===== src/rtl/pwm_duty_scheduler.sv =====
// Strobe scheduler for NCH PWM channels: manual edge requests or auto triangle ramp, round-robin grant.
// A request edge produces a registered one-cycle strobe one edge later; grants are spaced 3 cycles; en=0 holds requests.
module pwm_duty_scheduler #(
   parameter int NCH      = 5,
   parameter int STEPS    = 10,
   parameter int TICK_DIV = 16
) (
   input  logic                 clk,
   input  logic                 rst_n,
   input  logic                 en,
   input  logic                 mode,
   input  logic [NCH-1:0]       req_up,
   input  logic [NCH-1:0]       req_dn,
   output logic [NCH-1:0]       increase,
   output logic [NCH-1:0]       decrease,
   output logic [4*NCH-1:0]     duty_lvl,
   output logic                 busy,
   output logic                 overrun
);
   localparam int GW = (NCH > 1) ? $clog2(NCH) : 1;
   localparam int TW = $clog2(TICK_DIV);
   localparam logic [3:0]    LVL_MAX   = 4'(STEPS);
   localparam logic [TW-1:0] TICK_LAST = TW'(TICK_DIV - 1);
   localparam logic [GW-1:0] LAST_INIT = GW'(NCH - 1);

   typedef enum logic [1:0] {IDLE = 2'd0, ISSUE = 2'd1, GAP = 2'd2} state_t;

   state_t                 state_q, state_d;
   logic [NCH-1:0]         pend_up_q, pend_up_d, pend_dn_q, pend_dn_d;
   logic [NCH-1:0]         req_up_q, req_dn_q;
   logic [NCH-1:0][3:0]    lvl_q, lvl_d;
   logic [NCH-1:0]         dir_q, dir_d;
   logic [TW-1:0]          tick_q, tick_d;
   logic [GW-1:0]          last_q, last_d;
   logic                   overrun_q, overrun_d;
   logic                   mode_q;
   logic [NCH-1:0]         inc_q, inc_d, dec_q, dec_d;

   logic [NCH-1:0]         pend_any, edge_up, edge_dn;
   logic                   mode_chg, tick_wrap, found;
   logic [GW-1:0]          gnt, cand;
   logic [GW:0]            sum;

   assign pend_any = pend_up_q | pend_dn_q;
   assign mode_chg = (mode != mode_q);
   assign edge_up  = req_up & ~req_up_q & {NCH{~mode}};
   assign edge_dn  = req_dn & ~req_dn_q & {NCH{~mode}};
   assign tick_wrap = mode && !mode_chg && en && (tick_q == TICK_LAST);

   // Round-robin: first pending channel at or after last_grant+1, wrapping modulo NCH.
   always_comb begin
      found = 1'b0;
      gnt   = '0;
      sum   = '0;
      cand  = '0;
      for (int k = 0; k < NCH; k++) begin
         sum  = {1'b0, last_q} + (GW+1)'(k + 1);
         cand = (sum >= (GW+1)'(NCH)) ? GW'(sum - (GW+1)'(NCH)) : sum[GW-1:0];
         if (!found && pend_any[cand]) begin
            found = 1'b1;
            gnt   = cand;
         end
      end
   end

   always_comb begin
      state_d   = state_q;
      pend_up_d = pend_up_q;
      pend_dn_d = pend_dn_q;
      lvl_d     = lvl_q;
      dir_d     = dir_q;
      tick_d    = tick_q;
      last_d    = last_q;
      overrun_d = overrun_q;
      inc_d     = '0;
      dec_d     = '0;

      case (state_q)
         IDLE: begin
            if (en && found && !mode_chg) begin
               pend_up_d[gnt] = 1'b0;
               pend_dn_d[gnt] = 1'b0;
               // Saturated requests are dropped in place without spending an ISSUE slot.
               if (!((pend_up_q[gnt] && lvl_q[gnt] == LVL_MAX) ||
                     (pend_dn_q[gnt] && lvl_q[gnt] == 4'd0))) begin
                  state_d = ISSUE;
                  last_d  = gnt;
                  if (pend_up_q[gnt]) begin
                     inc_d[gnt] = 1'b1;
                     lvl_d[gnt] = lvl_q[gnt] + 4'd1;
                     if (lvl_q[gnt] + 4'd1 == LVL_MAX) dir_d[gnt] = 1'b1;
                  end else begin
                     dec_d[gnt] = 1'b1;
                     lvl_d[gnt] = lvl_q[gnt] - 4'd1;
                     if (lvl_q[gnt] == 4'd1) dir_d[gnt] = 1'b0;
                  end
               end
            end
         end
         ISSUE:   state_d = GAP;
         GAP:     state_d = IDLE;
         default: state_d = IDLE;
      endcase

      if (mode && !mode_chg && en) tick_d = tick_wrap ? '0 : tick_q + TW'(1);

      if (tick_wrap) begin
         for (int i = 0; i < NCH; i++) begin
            if (pend_any[i])     overrun_d    = 1'b1;
            else if (dir_q[i])   pend_dn_d[i] = 1'b1;
            else                 pend_up_d[i] = 1'b1;
         end
      end

      if (!mode && !mode_chg) begin
         for (int i = 0; i < NCH; i++) begin
            if (edge_up[i] && edge_dn[i]) begin
               pend_up_d[i] = 1'b0;
               pend_dn_d[i] = 1'b0;
            end else if (edge_up[i]) begin
               if (pend_dn_d[i]) pend_dn_d[i] = 1'b0;
               else              pend_up_d[i] = 1'b1;
            end else if (edge_dn[i]) begin
               if (pend_up_d[i]) pend_up_d[i] = 1'b0;
               else              pend_dn_d[i] = 1'b1;
            end
         end
      end

      if (mode_chg) begin
         pend_up_d = '0;
         pend_dn_d = '0;
         tick_d    = '0;
      end
   end

   always_ff @(posedge clk or negedge rst_n) begin
      if (!rst_n) begin
         state_q   <= IDLE;
         pend_up_q <= '0;
         pend_dn_q <= '0;
         req_up_q  <= '0;
         req_dn_q  <= '0;
         lvl_q     <= '0;
         dir_q     <= '0;
         tick_q    <= '0;
         last_q    <= LAST_INIT;
         overrun_q <= 1'b0;
         mode_q    <= 1'b0;
         inc_q     <= '0;
         dec_q     <= '0;
      end else begin
         state_q   <= state_d;
         pend_up_q <= pend_up_d;
         pend_dn_q <= pend_dn_d;
         req_up_q  <= req_up;
         req_dn_q  <= req_dn;
         lvl_q     <= lvl_d;
         dir_q     <= dir_d;
         tick_q    <= tick_d;
         last_q    <= last_d;
         overrun_q <= overrun_d;
         mode_q    <= mode;
         inc_q     <= inc_d;
         dec_q     <= dec_d;
      end
   end

   assign increase = inc_q;
   assign decrease = dec_q;
   assign duty_lvl = lvl_q;
   assign busy     = (state_q != IDLE) || (|pend_any);
   assign overrun  = overrun_q;
endmodule


===== config.mk =====
export PLATFORM = ihp-sg13g2
export DESIGN_NAME = pwm_duty_scheduler
export DESIGN_NICKNAME = d
export VERILOG_FILES = /design/src/rtl/pwm_duty_scheduler.sv
export SDC_FILE = /design/constraint.sdc
export NUM_CORES = 1
export LEC_CHECK = 0
export BUFFER_PORTS_ARGS = -buffer_cell sg13g2_buf_2
export CAP_MARGIN = 20
export CORE_MARGIN = 35
export CORE_UTILIZATION = 40
export DETAILED_ROUTE_END_ITERATION = 8
export SETUP_SLACK_MARGIN = 0.05
export SLEW_MARGIN = 15
export SYNTH_ARGS = -nofsm -noshare
export SYNTH_HDL_FRONTEND = slang
export SYNTH_SLANG_ARGS = --single-unit

===== constraint.sdc =====
create_clock -name clk -period 3.3 [get_ports clk]
set_input_delay 0.165 -clock clk [delete_from_list [all_inputs] [get_ports clk]]
set_output_delay 0.165 -clock clk [all_outputs]
set_load 0.02 [all_outputs]

======== Word-level counts from Yosys, hierarchy flattened ========
Index checks and enable logic that the tools add are counted.
storage, ports and cells
  bits in registers ....................... 66
  input bits .............................. 14
cells by class
  equality and inequality tests ........... 9
  bitwise gates (word level) .............. 14
  $add $sub $neg .......................... 13
  order comparisons ....................... 12
  reductions and logical operators ........ 37
  multiplexer cells ....................... 130
operator list
  cell                   number
  $mux W5                21
  $mux W1                78
  $bwmux W20             2
  $and A5 B5 Y5          7
  $mux W3                10
  $lt A3 B4 Y1 const B   6
  $bmux W1 S3            7
  $ge A4 B3 Y1 const B   5
  $mux W20               1
  $mux W4                5
  $logic_and A1 B1 Y1    18
  $not A5 Y5             3
  $sub A3 B3 Y3 const B  5
  $bmux W4 S3            1
  $demux W4 S3           1
  $eq A4 B4 Y1 const B   3
  $or A5 B5 Y5           2
  $add A3 B2 Y4 const B  2
  $add A3 B3 Y4 const B  2
  $add A4 B1 Y4 const B  2
  $logic_not A1 Y1       6
  $reduce_bool A2 Y1     3
  $reduce_and A5 Y1      1
  $reduce_bool A5 Y1     1
  other kinds (18)       23

======== Logic depth before layout (Yosys ltp) ========
Gate-level depths: netlist of run 1.
  word-level depth ........................ 35
  gate-level depth with buffers ........... 18
  mapped depth without buffers ............ 12

======== Worst setup path after synthesis of run 1 ========
OpenSTA, ideal clock, no wires.
  path kind ............................... flip-flop to flip-flop
  from .................................... register pend_up_q[1]
  to ...................................... register dir_q[1]
  data arrival time ....................... 2.344 ns
  library setup time ...................... 0.122 ns
  path slack .............................. 0.834 ns
  stages on the path, launching flop included .. 17
  cell sequence ........................... dfrbpq_1 buf_8 or2_1 buf_4 mux2_2 a221oi_1 and2_1 nor3_1 nor4_2 buf_8 mux4_1 a21o_2 buf_8 xnor2_1 nand4_1 nor3_2 mux2_1
on the way
  word-level cells in the longest chain between the ends .. 24
  elaborated cells between the ends (all ways) .. 60
  those cells by class .................... 1 x add/sub; 2 x order compare; 4 x eq/ne; 31 x mux; 5 x bitwise; 17 x reduce/logical
RTL lines
  item                                                                   line  text
  start, declared                                                        29    logic [NCH-1:0] pend_up_q, pend_up_d, pend_dn_q, pend_dn_d;
  start signal, assigned                                                 154   pend_up_q <= pend_up_d;
  parallel branches: the longest is 24 deep, another holds $or A5 B5 Y5  -
  end signal, assigned                                                   159   dir_q <= dir_d;
  end, declared                                                          32    logic [NCH-1:0] dir_q, dir_d;
Parallel ways; which one is timed is not known. The select of a mux whose other input is x is not followed.
A chain may end at the register's enable or synchronous reset.

======== Worst setup path after layout of run 1 ========
  from .................................... register last_q[2]
  to ...................................... register dir_q[3]
on the way
  word-level cells in the longest chain between the ends .. 26
  elaborated cells between the ends (all ways) .. 79
  those cells by class .................... 11 x add/sub; 7 x order compare; 4 x eq/ne; 36 x mux; 4 x bitwise; 17 x reduce/logical
RTL lines
  item                                                                    line  text
  start, declared                                                         34    logic [GW-1:0] last_q, last_d;
  start signal, assigned                                                  161   last_q <= last_d;
  parallel branches: the longest is 26 deep, another holds $add A3 B1 Y4  -
Parallel ways; which one is timed is not known. The select of a mux whose other input is x is not followed.

==> flow_metrics.py, run 1 <==
metrics = {
    "outcome": {
        "status": "finished, violations left",
        "violations": "max-fanout violations",
    },
    "timing": {
        "grt_setup_unrepaired": "false",
        "hold_ws_ps": 70.92,
        "finalMaxSlewViolations": 0,
        "hold_viol": 0,
        "fin_crit_sh": 0.9100,
        "min_period_ps": 3003,
        "setup_viol": 0,
        "fmax_mhz": 333.0,
        "final.setup.worst_slack_ps": 297.0,
        "slew_headroom": 0.8092,
        "clock_skew_ps": 9.014,
        "finalSetupTns_ps": 0,
        "tightest_slew_ps": 478.4,
        "drv_fanout": 1,
    },
    "pwr": {
        "clockPowerShare": 0.156,
        "p_switching_mw": 1.408,
        "leakagePower_nw": 655.4,
        "p_sw_frac": 0.3556,
        "p_per_area_nw_per_um2": 467.4,
        "seq_power_share": 0.351,
        "ir_worst_vdd_mv": 6.083,
        "power.internal_mw": 2.550,
        "combinationalPowerShare": 0.493,
        "p_total_mw": 3.959,
    },
    "clocking": {
        "cts.clk_slew.worst_paths_ps": 40,
        "cts.sinks": 66,
        "htree_levels": 4,
        "cts_setup_buffers": 0,
        "numCtsBuffers": 17,
        "clock_latency_ps": 340,
        "clockBufferDepth": 2,
        "cts_tree": "done",
        "clock-root-buffer": "buf_4",
    },
    "place": {
        "pre_cts_ws_ps": 248.3,
        "dpl_cell_area_um2": 7815,
        "dp_hpwl_um": 12690,
        "gp_congestion": 0.4947,
        "port_buffers": 45,
        "dp.cells": 507,
    },
    "drt": {
        "wl_metal4_um": 441,
        "num_vias": 3593,
        "drcViolationCount": 0,
        "ant_nets": 0,
        "wl_per_cell_um": 29.03,
        "drtPass1Iterations": 4,
        "drt-vias-per-instance": 6.545,
        "dr_wl_metal3_um": 6543,
        "drtIter0Drc": 161,
        "metal2_length_um": 8948,
        "wirelength_um": 15940,
    },
    "die": {
        "ioPinCount": 46,
        "initial_core_util": 0.4174,
        "taps": 0,
        "coreArea_um2": 18230,
        "die_y_um": 207.9,
        "die-area_um2": 43230,
        "fp.dieW_um": 207.9,
        "rows": 35,
    },
    "global_route": {
        "grt_pass1_wl_um": 24550,
        "grt_max_degree": 17,
        "grt.overflow.total": 0,
        "grt_pass1_vias": 3588,
        "grt_util_all_layers": 0.04983,
        "antenna_found_initial": 0,
    },
    "yosys": {
        "yosys_warnings": 1,
        "netlist.area_leader.share": 0.4250,
        "syn_nets": 472,
        "syn_area_per_cell_um2": 16.61,
        "ys_ff_latch": 66,
        "synth-seq-area-share": 0.4250,
        "synth.largest_area_cell": "dfrbpq_1",
        "yosysUniqueCellTypes": 36,
        "netlist_area_um2": 7608,
        "syn-instance-count": 458,
        "yosys-top-cells-area": "dfrbpq_1, mux2_1, o21ai_1",
    },
    "setup_path": {
        "cp-start-kind": "register",
        "end_kind": "register",
        "worst-r2r-cell-count": 17,
        "ff2ff_setup_slack_ps": 300,
        "cp.arrival_ps": 3220,
        "worstSetupPathType": "reg -> reg",
        "crit_required_ps": 3510,
        "cp_max_fo": 8,
    },
    "finish": {
        "antennaDiodeCount": 0,
        "layout-drive-gt1-share": 0.1475,
        "area_growth_syn_to_layout_pct": 11.33,
        "utilization": 0.4647,
        "layout.cells.non_filler": 549,
        "final_area_um2": 8470,
        "fin_nets": 551,
    },
    "worst_hold_path": {
        "hp-class": "in -> async",
    },
    "run": {
        "drv_cap": 0,
    },
}
-- area by class of cell --
class	count	area, um^2
fill	1089	9756
multi-input combinational	333	3745
sequential	66	3233
timing repair buffer	98	903.6
clock buffer	17	391.9
inverter	21	119.8
clock inverter	14	76.20
-- final timing paths --
path	startpoint	endpoint
max reg2reg	last_q[2]	dir_q[3]
min in group clk	en	tick_q[0]
max	last_q[2]	dir_q[3]
max in group asynchronous	rst_n	mode_q
min reg2reg	state_q[1]	state_q[1]
min	rst_n	duty_lvl[16]
-- critical path, cell delays in order, from the launching register on --
cell and delay, ps:
dfrbpq_1 270, buf_1 150, buf_1 160, buf_1 130, nand2_1 100, a21oi_1 80, a21o_1 110, o21ai_1 130
and2_1 110, a221oi_1 140, buf_2 190, buf_1 150, and2_1 120, mux4_1 260, xnor2_1 120, nand4_1 330
nor2_1 150, mux2_1 180
-- layer usage --
metal | up-vias | global-route usage | part of all wire
Metal1 | 1824 | - | -
Metal2 | 1693 | 0.1311 | 0.56
Metal3 | 74 | 0.07423 | 0.41
Metal4 | 2 | 0 | 0.028
Metal5 | - | 0 | 0.00031
-- cell usage in the layout, fill, tap and decap left out, types with 2 or more instances in the layout --
cell / instances
a21o_1: 10
a21oi_1: 25
a221oi_1: 8
a22oi_1: 18
and2_1: 7
and3_1: 4
buf_1: 36
buf_2: 51
buf_8: 16
dfrbpq_1: 66
dlygate4sd3_1: 11
inv_1: 34
mux2_1: 32
mux4_1: 8
nand2_1: 29
nand2b_1: 10
nand3_1: 11
nand3b_1: 4
nand4_1: 4
nor2_1: 42
nor2_2: 4
nor2b_1: 15
nor3_1: 15
nor3_2: 3
nor4_1: 3
o21ai_1: 40
or2_1: 15
or3_1: 2
xnor2_1: 11
xor2_1: 8
-- synth_stat cells (all sizes together) --
cell type / instances
nand2b: 10
nand2: 30
mux4: 8
and3: 4
buf: 38
or3: 2
xnor2: 11
a21oi: 26
a22oi: 18
a21o: 11
inv: 21
xor2: 8
and2: 7
dfrbpq: 66
nor4: 4
a221oi: 8
nor2b: 15
mux2: 33
nor3: 18
nand3b: 4
or2: 15
nor2: 46
nand3: 11
o21ai: 40
nand4: 4
-- power by group through the flow --
stage | sequential [mW] | clock [mW] | combinational [mW]
finish | 1.39 | 0.618 | 1.95
global route | 1.41 | 0.661 | 2.11
CTS | 1.39 | 0.627 | 1.93
detailed placement | 1.40 | 0 | 1.91
global placement | 1.40 | 0 | 1.89
floorplan | 1.42 | 0 | 1.55
-- state kept, by name, summed over array words and instances, names as in the netlist --
signal,flops
duty_lvl,20
dir_q,5
pend_dn_q,5
tick_q,4
pend_up_q,5
req_dn_q,5
increase,5
decrease,5
overrun,1
req_up_q,5
state_q,2
mode_q,1
last_q,3
-- cell families after synthesis --
group / after synthesis / synth area share
AND/OR/NAND/NOR: 170 / 0.1980
AO/OA/AOI/OAI: 103 / 0.1390
flip-flops: 66 / 0.4250
multiplexers: 41 / 0.1190
buffers and inverters: 59 / 0.08276
XOR/XNOR: 19 / 0.03625
-- timing repair --
| item | CTS | global route |
|---|---|---|
| hold buffers | 11 | 0 |
| setup endpoints to repair | 0 | 26 |
| gates resized for setup | 0 | 4 |
| endpoints found under the hold margin | 12 | 0 |
Power figures use the tool's default switching activity.
==> inputs of run 2 (changes only) <==
==> constraint.sdc (replaced) <==
create_clock -name clk -period 2.5 [get_ports clk]
set_input_delay 0.125 -clock clk [delete_from_list [all_inputs] [get_ports clk]]
set_output_delay 0.125 -clock clk [all_outputs]
set_load 0.02 [all_outputs]
==> run 2 against run 1 <==
Compared with the run above: the run still ends with max-fanout violations unresolved; largest cell class unchanged; flip-flop and latch count did not move; first-iteration DRC count up 57%; register-to-register slack worse by 290 ps; wire length increased by 9.2%; die area unchanged; count of clock-buffer cells in the layout unchanged; cell count up 17%; global-route usage is 0.16 points higher; critical path depth shrank 2; worst hold slack got worse by 19 ps; sequential share of layout area down 4.1 points.
==> flow_metrics.py, run 2 (synthesized netlist as in run 1, its figures left out) <==
metrics = {
    "timing": {
        "tightest_slew_ps": 224.0,
        "grt_setup_unrepaired": "true",
        "finalSetupTns_ps": 0,
        "fmax_mhz": 401.7,
        "slew_headroom": 0.9107,
        "finalMaxSlewViolations": 0,
        "setup_viol": 0,
        "hold_viol": 0,
        "min_period_ps": 2490,
        "clock_skew_ps": 7.330,
        "fin_crit_sh": 0.9958,
        "drv_fanout": 1,
    },
    "clocking": {
        "cts.clk_slew.worst_paths_ps": 30,
        "cts_tree": "done",
        "clockBufferDepth": 2,
        "clock_latency_ps": 340,
        "cts.sinks": 66,
        "htree_levels": 4,
        "clock-root-buffer": "buf_4",
        "numCtsBuffers": 17,
    },
    "finish": {
        "mostFrequentLayoutCell": "buf_1",
        "fin_nets": 646,
        "antennaDiodeCount": 0,
        "final_cell_mix": "buf_1, buf_2, dfrbpq_1",
        "largest_reg_flops": 20,
        "fill_cells": 1055,
        "final_area_um2": 9511,
        "area_growth_syn_to_layout_pct": 25.02,
        "layout-drive-gt1-share": 0.2127,
    },
    "setup_path": {
        "slowest_delay_ps": 250,
        "crit_required_ps": 2720,
        "worst-r2r-cell-count": 15,
        "cp.arrival_ps": 2710,
        "cp_max_fo": 8,
        "ff2ff_setup_slack_ps": 10,
        "crit_chain": "or2_1 > a221oi_1 > nand3b_1 > buf_1 > nor3_1 > a21o_1 > nor4_2 > buf_8 > mux4_1 > a21oi_1 > nand3b_1 > a21oi_2 > buf_8 > or2_2 > mux2_1",
        "cp-start-kind": "register",
        "rr_endpoint": "duty_lvl[9]",
        "cp_slowest_cell": "mux4_1",
        "end_kind": "register",
        "timing.rr.start": "pend_dn_q[0]",
        "worstSetupPathType": "reg -> reg",
    },
    "die": {
        "taps": 0,
        "fp.dieW_um": 207.9,
        "coreArea_um2": 18230,
        "die_y_um": 207.9,
        "initial_core_util": 0.4174,
        "die-area_um2": 43230,
        "ioPinCount": 46,
        "rows": 35,
    },
    "pwr": {
        "p_per_area_nw_per_um2": 629.0,
        "p_total_mw": 5.982,
        "ir_worst_vdd_mv": 6.445,
        "leakagePower_nw": 603.4,
    },
    "global_route": {
        "grt.overflow.total": 0,
        "antenna_found_initial": 0,
        "grt_max_degree": 17,
        "grt_pass1_wl_um": 25380,
        "grt_util_all_layers": 0.05145,
        "grt_pass1_vias": 3816,
    },
    "place": {
        "dp_hpwl_um": 13180,
        "port_buffers": 45,
        "dpl_cell_area_um2": 8228,
        "gp_congestion": 0.5071,
    },
    "outcome": {
        "violations": "max-fanout violations",
        "status": "finished, violations left",
    },
    "drt": {
        "drtPass1Iterations": 4,
        "drt-vias-per-instance": 6.219,
        "ant_nets": 0,
        "num_vias": 4005,
        "drtIter0Drc": 253,
        "wirelength_um": 17410,
        "wl_per_cell_um": 27.03,
        "drcViolationCount": 0,
    },
    "worst_hold_path": {
        "hp-class": "in -> reg",
        "hold_start": "en",
        "holdPathEnd": "tick_q[0]",
        "min_delay_path_depth": 3,
    },
    "run": {
        "drv_cap": 0,
    },
}
-- run 2: changes by cell type in the layout (fill, tap and decap cells not counted), sizes merged --
cell	before	now
buf	104	198
dlygate4sd3	11	12
-- run 2: layout make-up --
type,count,area (um^2),area share
Multi-Input combinational cell,333,3837,0.4035
Clock buffer,17,391.9,0.04121
Inverter,21,119.8,0.01259
Timing Repair Buffer,193,1843,0.1938
Sequential cell,66,3242,0.3409
Clock inverter,14,76.20,0.008012
-- run 2: layer usage --
layer	wire length (um)	vias to the layer above	global-route usage
Metal1	-	2029	-
Metal2	9656	1821	0.1345
Metal3	6904	153	0.07560
Metal4	827	2	0.002245
Metal5	17	-	0
-- run 2: what timing repair did --
action	4_1_cts	5_1_grt
gates resized for setup	7	50
pin swaps	6	35
setup buffers	12	38
setup endpoints to repair	22	45
hold buffers	12	0
hold endpoints to repair	13	0
-- run 2: worst max-delay path: cells and delay by family, from the launching register on --
kind	cells	cell delay, ps
buffers and inverters	3	360
AOI/OAI and AO/OA	4	600
DFF	1	200
muxes	2	420
and+or+nand+nor	6	800
-- run 2: worst max-delay path by stage --
| stage | startpoint | end | slack, ps | cells after the start |
|---|---|---|---|---|
| 2_1_floorplan | pend_up_q[1] | dir_q[1] | 50 | 16 |
| 3_3_place_gp | last_q[2] | duty_lvl[7] | 50 | 16 |
| 3_5_place_dp | last_q[2] | duty_lvl[13] | -30 | 16 |
| 4_1_cts | pend_up_q[2] | duty_lvl[9] | 50 | 15 |
| 5_1_grt | last_q[0] | duty_lvl[9] | -100 | 16 |
| 6_report | pend_dn_q[0] | duty_lvl[9] | 10 | 15 |
-- run 2: stage by stage --
step           instances  hold WS, ps  worst slack, ps    util
5_1_grt              644        33.93           -105.0  0.5219
6_report             644        51.86            10.42  0.5219
2_1_floorplan        458        157.2            45.00       -
3_5_place_dp         553        223.2           -29.30  0.4515
3_3_place_gp         553        222.0            50.39  0.4515
4_1_cts              608        30.85            46.63  0.4938
-- run 2: report_power, final --
group	switching (mW)	total, mW	internal (mW)
Combinational	1.65	3.34	1.69
Clock	0.320	0.819	0.499
Sequential	0.115	1.83	1.71
Total	2.08	5.98	3.90
==> inputs of run 3 (changes only) <==
--- a/config.mk
+++ b/config.mk
@@ -7,9 +7,12 @@
 export LEC_CHECK = 0
 export BUFFER_PORTS_ARGS = -buffer_cell sg13g2_buf_2
 export CAP_MARGIN = 20
+export CELL_PAD_IN_SITES_DETAIL_PLACEMENT = 1
+export CELL_PAD_IN_SITES_GLOBAL_PLACEMENT = 2
 export CORE_MARGIN = 35
-export CORE_UTILIZATION = 40
+export CORE_UTILIZATION = 36
 export DETAILED_ROUTE_END_ITERATION = 8
+export PLACE_DENSITY_LB_ADDON = 0.1
 export SETUP_SLACK_MARGIN = 0.05
 export SLEW_MARGIN = 15
 export SYNTH_ARGS = -nofsm -noshare
==> run 3 against run 2 <==
Compared with the run above: cell count is 5.9% higher; count of clock-buffer cells in the layout is the same; global-route usage is 0.63 points higher; core utilization is 1.8 points lower; maximum frequency is 4.3% lower; die area increased by 7.3%; clock skew grew 0.89 ps; highest routed layer is now Metal4; first-iteration DRC count down 30%; cell area increased by 7.5%; the run ends with max-fanout violations, negative setup slack unresolved; combinational power grew 12%; setup slack worse by 110 ps.
==> flow_metrics.py, run 3 (synthesized netlist as in run 1, its figures left out) <==
metrics = {
    "outcome": {
        "status": "finished, violations left",
        "violations": "max-fanout violations, negative setup slack",
    },
    "setup_path": {
        "worst-r2r-cell-count": 17,
        "startpoint": "last_q[2]",
        "path_buf_inv": 5,
        "crit_family": "multiplexers",
        "timing.rr.start": "last_q[2]",
        "ff2ff_setup_slack_ps": -100,
        "cp-start-kind": "register",
        "cp.depth": 17,
        "worstSetupPathType": "reg -> reg",
        "critPathMostFrequentCell": "mux2_1",
        "slowest_delay_ps": 240,
        "crit_required_ps": 2680,
        "cp_slowest_cell": "mux4_1",
        "crit_path_end": "duty_lvl[18]",
        "cp.arrival_ps": 2780,
        "cp_max_fo": 8,
        "end_kind": "register",
        "crit_chain": "buf_8 > xor2_1 > or3_1 > nand3b_1 > a22oi_1 > nor2_1 > a221oi_1 > buf_4 > mux2_1 > mux4_1 > buf_2 > buf_8 > or2_1 > buf_2 > mux2_1 > mux2_1 > mux2_1",
        "rr_endpoint": "duty_lvl[18]",
    },
    "finish": {
        "fill_cells": 1394,
        "regArea_um2": 3239,
        "antennaDiodeCount": 0,
        "final_cell_mix": "buf_1, buf_2, dfrbpq_1",
        "mostFrequentLayoutCell": "buf_1",
        "multiInputGateArea_um2": 3836,
        "area_growth_syn_to_layout_pct": 34.34,
        "fin_nets": 684,
        "layout-drive-gt1-share": 0.2126,
        "largest_reg_flops": 20,
    },
    "timing": {
        "hold_viol": 0,
        "tightest_slew_ps": 291.4,
        "grt_setup_unrepaired": "true",
        "hold_ws_ps": 81.10,
        "finalMaxSlewViolations": 0,
        "final.setup.worst_slack_ps": -100.3,
        "fin_crit_sh": 1.040,
        "setup_viol": 30,
        "finalSetupTns_ps": -1479,
        "slew_headroom": 0.8838,
        "min_period_ps": 2600,
        "drv_fanout": 1,
        "fmax_mhz": 384.6,
        "clock_skew_ps": 8.216,
    },
    "global_route": {
        "globalRoutemetal2Util": 0.1446,
        "grt.overflow.total": 0,
        "antenna_found_initial": 0,
        "grt_util_all_layers": 0.05775,
        "grt_pass1_wl_um": 30130,
        "grt-busiest-layer": "Metal2",
        "grt_max_degree": 17,
        "metal3_usage": 0.09123,
        "grt_pass1_vias": 4204,
        "use_metal4": 0.0006626,
    },
    "drt": {
        "num_vias": 4109,
        "drt-vias-per-instance": 6.025,
        "drcViolationCount": 0,
        "ant_nets": 0,
        "drtIter0Drc": 178,
        "wirelength_um": 20710,
        "wl_per_cell_um": 30.37,
        "drtPass1Iterations": 4,
    },
    "clocking": {
        "cts.sinks": 66,
        "clock-root-buffer": "buf_8",
        "clockBufferDepth": 2,
        "clock_latency_ps": 300,
        "cts.clk_slew.worst_paths_ps": 30,
        "htree_levels": 4,
        "numCtsBuffers": 17,
        "cts_tree": "done",
    },
    "run": {
        "drv_cap": 0,
    },
    "pwr": {
        "ir_worst_vdd_mv": 23.50,
        "leakagePower_nw": 635.6,
        "p_per_area_nw_per_um2": 680.7,
    },
    "die": {
        "taps": 0,
        "ioPinCount": 46,
        "die-area_um2": 46380,
        "coreArea_um2": 20270,
        "die_y_um": 215.4,
        "fp.dieW_um": 215.4,
        "rows": 37,
        "initial_core_util": 0.3752,
    },
    "place": {
        "port_buffers": 45,
        "dp_hpwl_um": 15590,
        "gp_congestion": 0.4930,
    },
    "worst_hold_path": {
        "hp-class": "in -> async",
    },
}
==> run 3: cell types whose count changed in the layout (fill, tap and decap cells not counted), moves of 2 or more <==
cell / change
dfrbpq_1: +2
buf_1: +28
dfrbpq_2: -2
buf_4: +5
nor2_2: -3
buf_2: +3
buf_8: -13
buf_16: +16
nor2_1: +3
==> run 3: layer usage <==
| layer | routed length (um) | share of wire | up-vias |
|---|---|---|---|
| Metal1 | - | - | 2105 |
| Metal2 | 11570 | 0.56 | 1940 |
| Metal3 | 8806 | 0.43 | 64 |
| Metal4 | 340 | 0.016 | 0 |
| Metal5 | 0 | 0 | - |
==> run 3: repair_timing <==
| action | in CTS | in global routing |
|---|---|---|
| hold endpoints to repair | 11 | 0 |
| hold buffers | 11 | 0 |
| setup endpoints to repair | 40 | 46 |
| gates resized for setup | 22 | 29 |
| pin swaps | 28 | 37 |
| setup buffers | 25 | 39 |
==> run 3: area by class of cell <==
cell class	count	share of cell area
clock buffer	17	0.07332
clock inverter	14	0.007456
inverter	21	0.01260
multi-input combinational	333	0.3753
sequential	66	0.3169
timing repair buffer	231	0.2145
==> run 3: worst min-delay path by stage <==
stage                     startpoint     endpoint  slack (ps)
final                          rst_n  req_dn_q[2]          80
after global routing           rst_n  req_dn_q[2]          70
after CTS                      rst_n  req_dn_q[2]          70
after detailed placement   req_dn[3]  req_dn_q[3]         220
after global placement     req_dn[0]  req_dn_q[0]         220
after floorplan                 mode       mode_q         160
==> run 3: per-stage QoR <==
step	area, um^2	setup slack, ps	util	instances	power (mW)
CTS	9794	-34.76	0.4831	644	6.600
detailed placement	8513	-138.6	0.4199	581	4.905
global route	10220	-285.0	0.5041	682	7.321
finish	10220	-100.3	0.5041	682	6.957
floorplan	7608	45.00	-	458	3.927
global placement	8513	-64.13	0.4199	581	4.871
==> run 3: power breakdown <==
part	switching, mW	internal, mW	total, mW
registers	0.121	1.71	1.84
clock network	0.413	0.973	1.39
logic	1.82	1.91	3.73
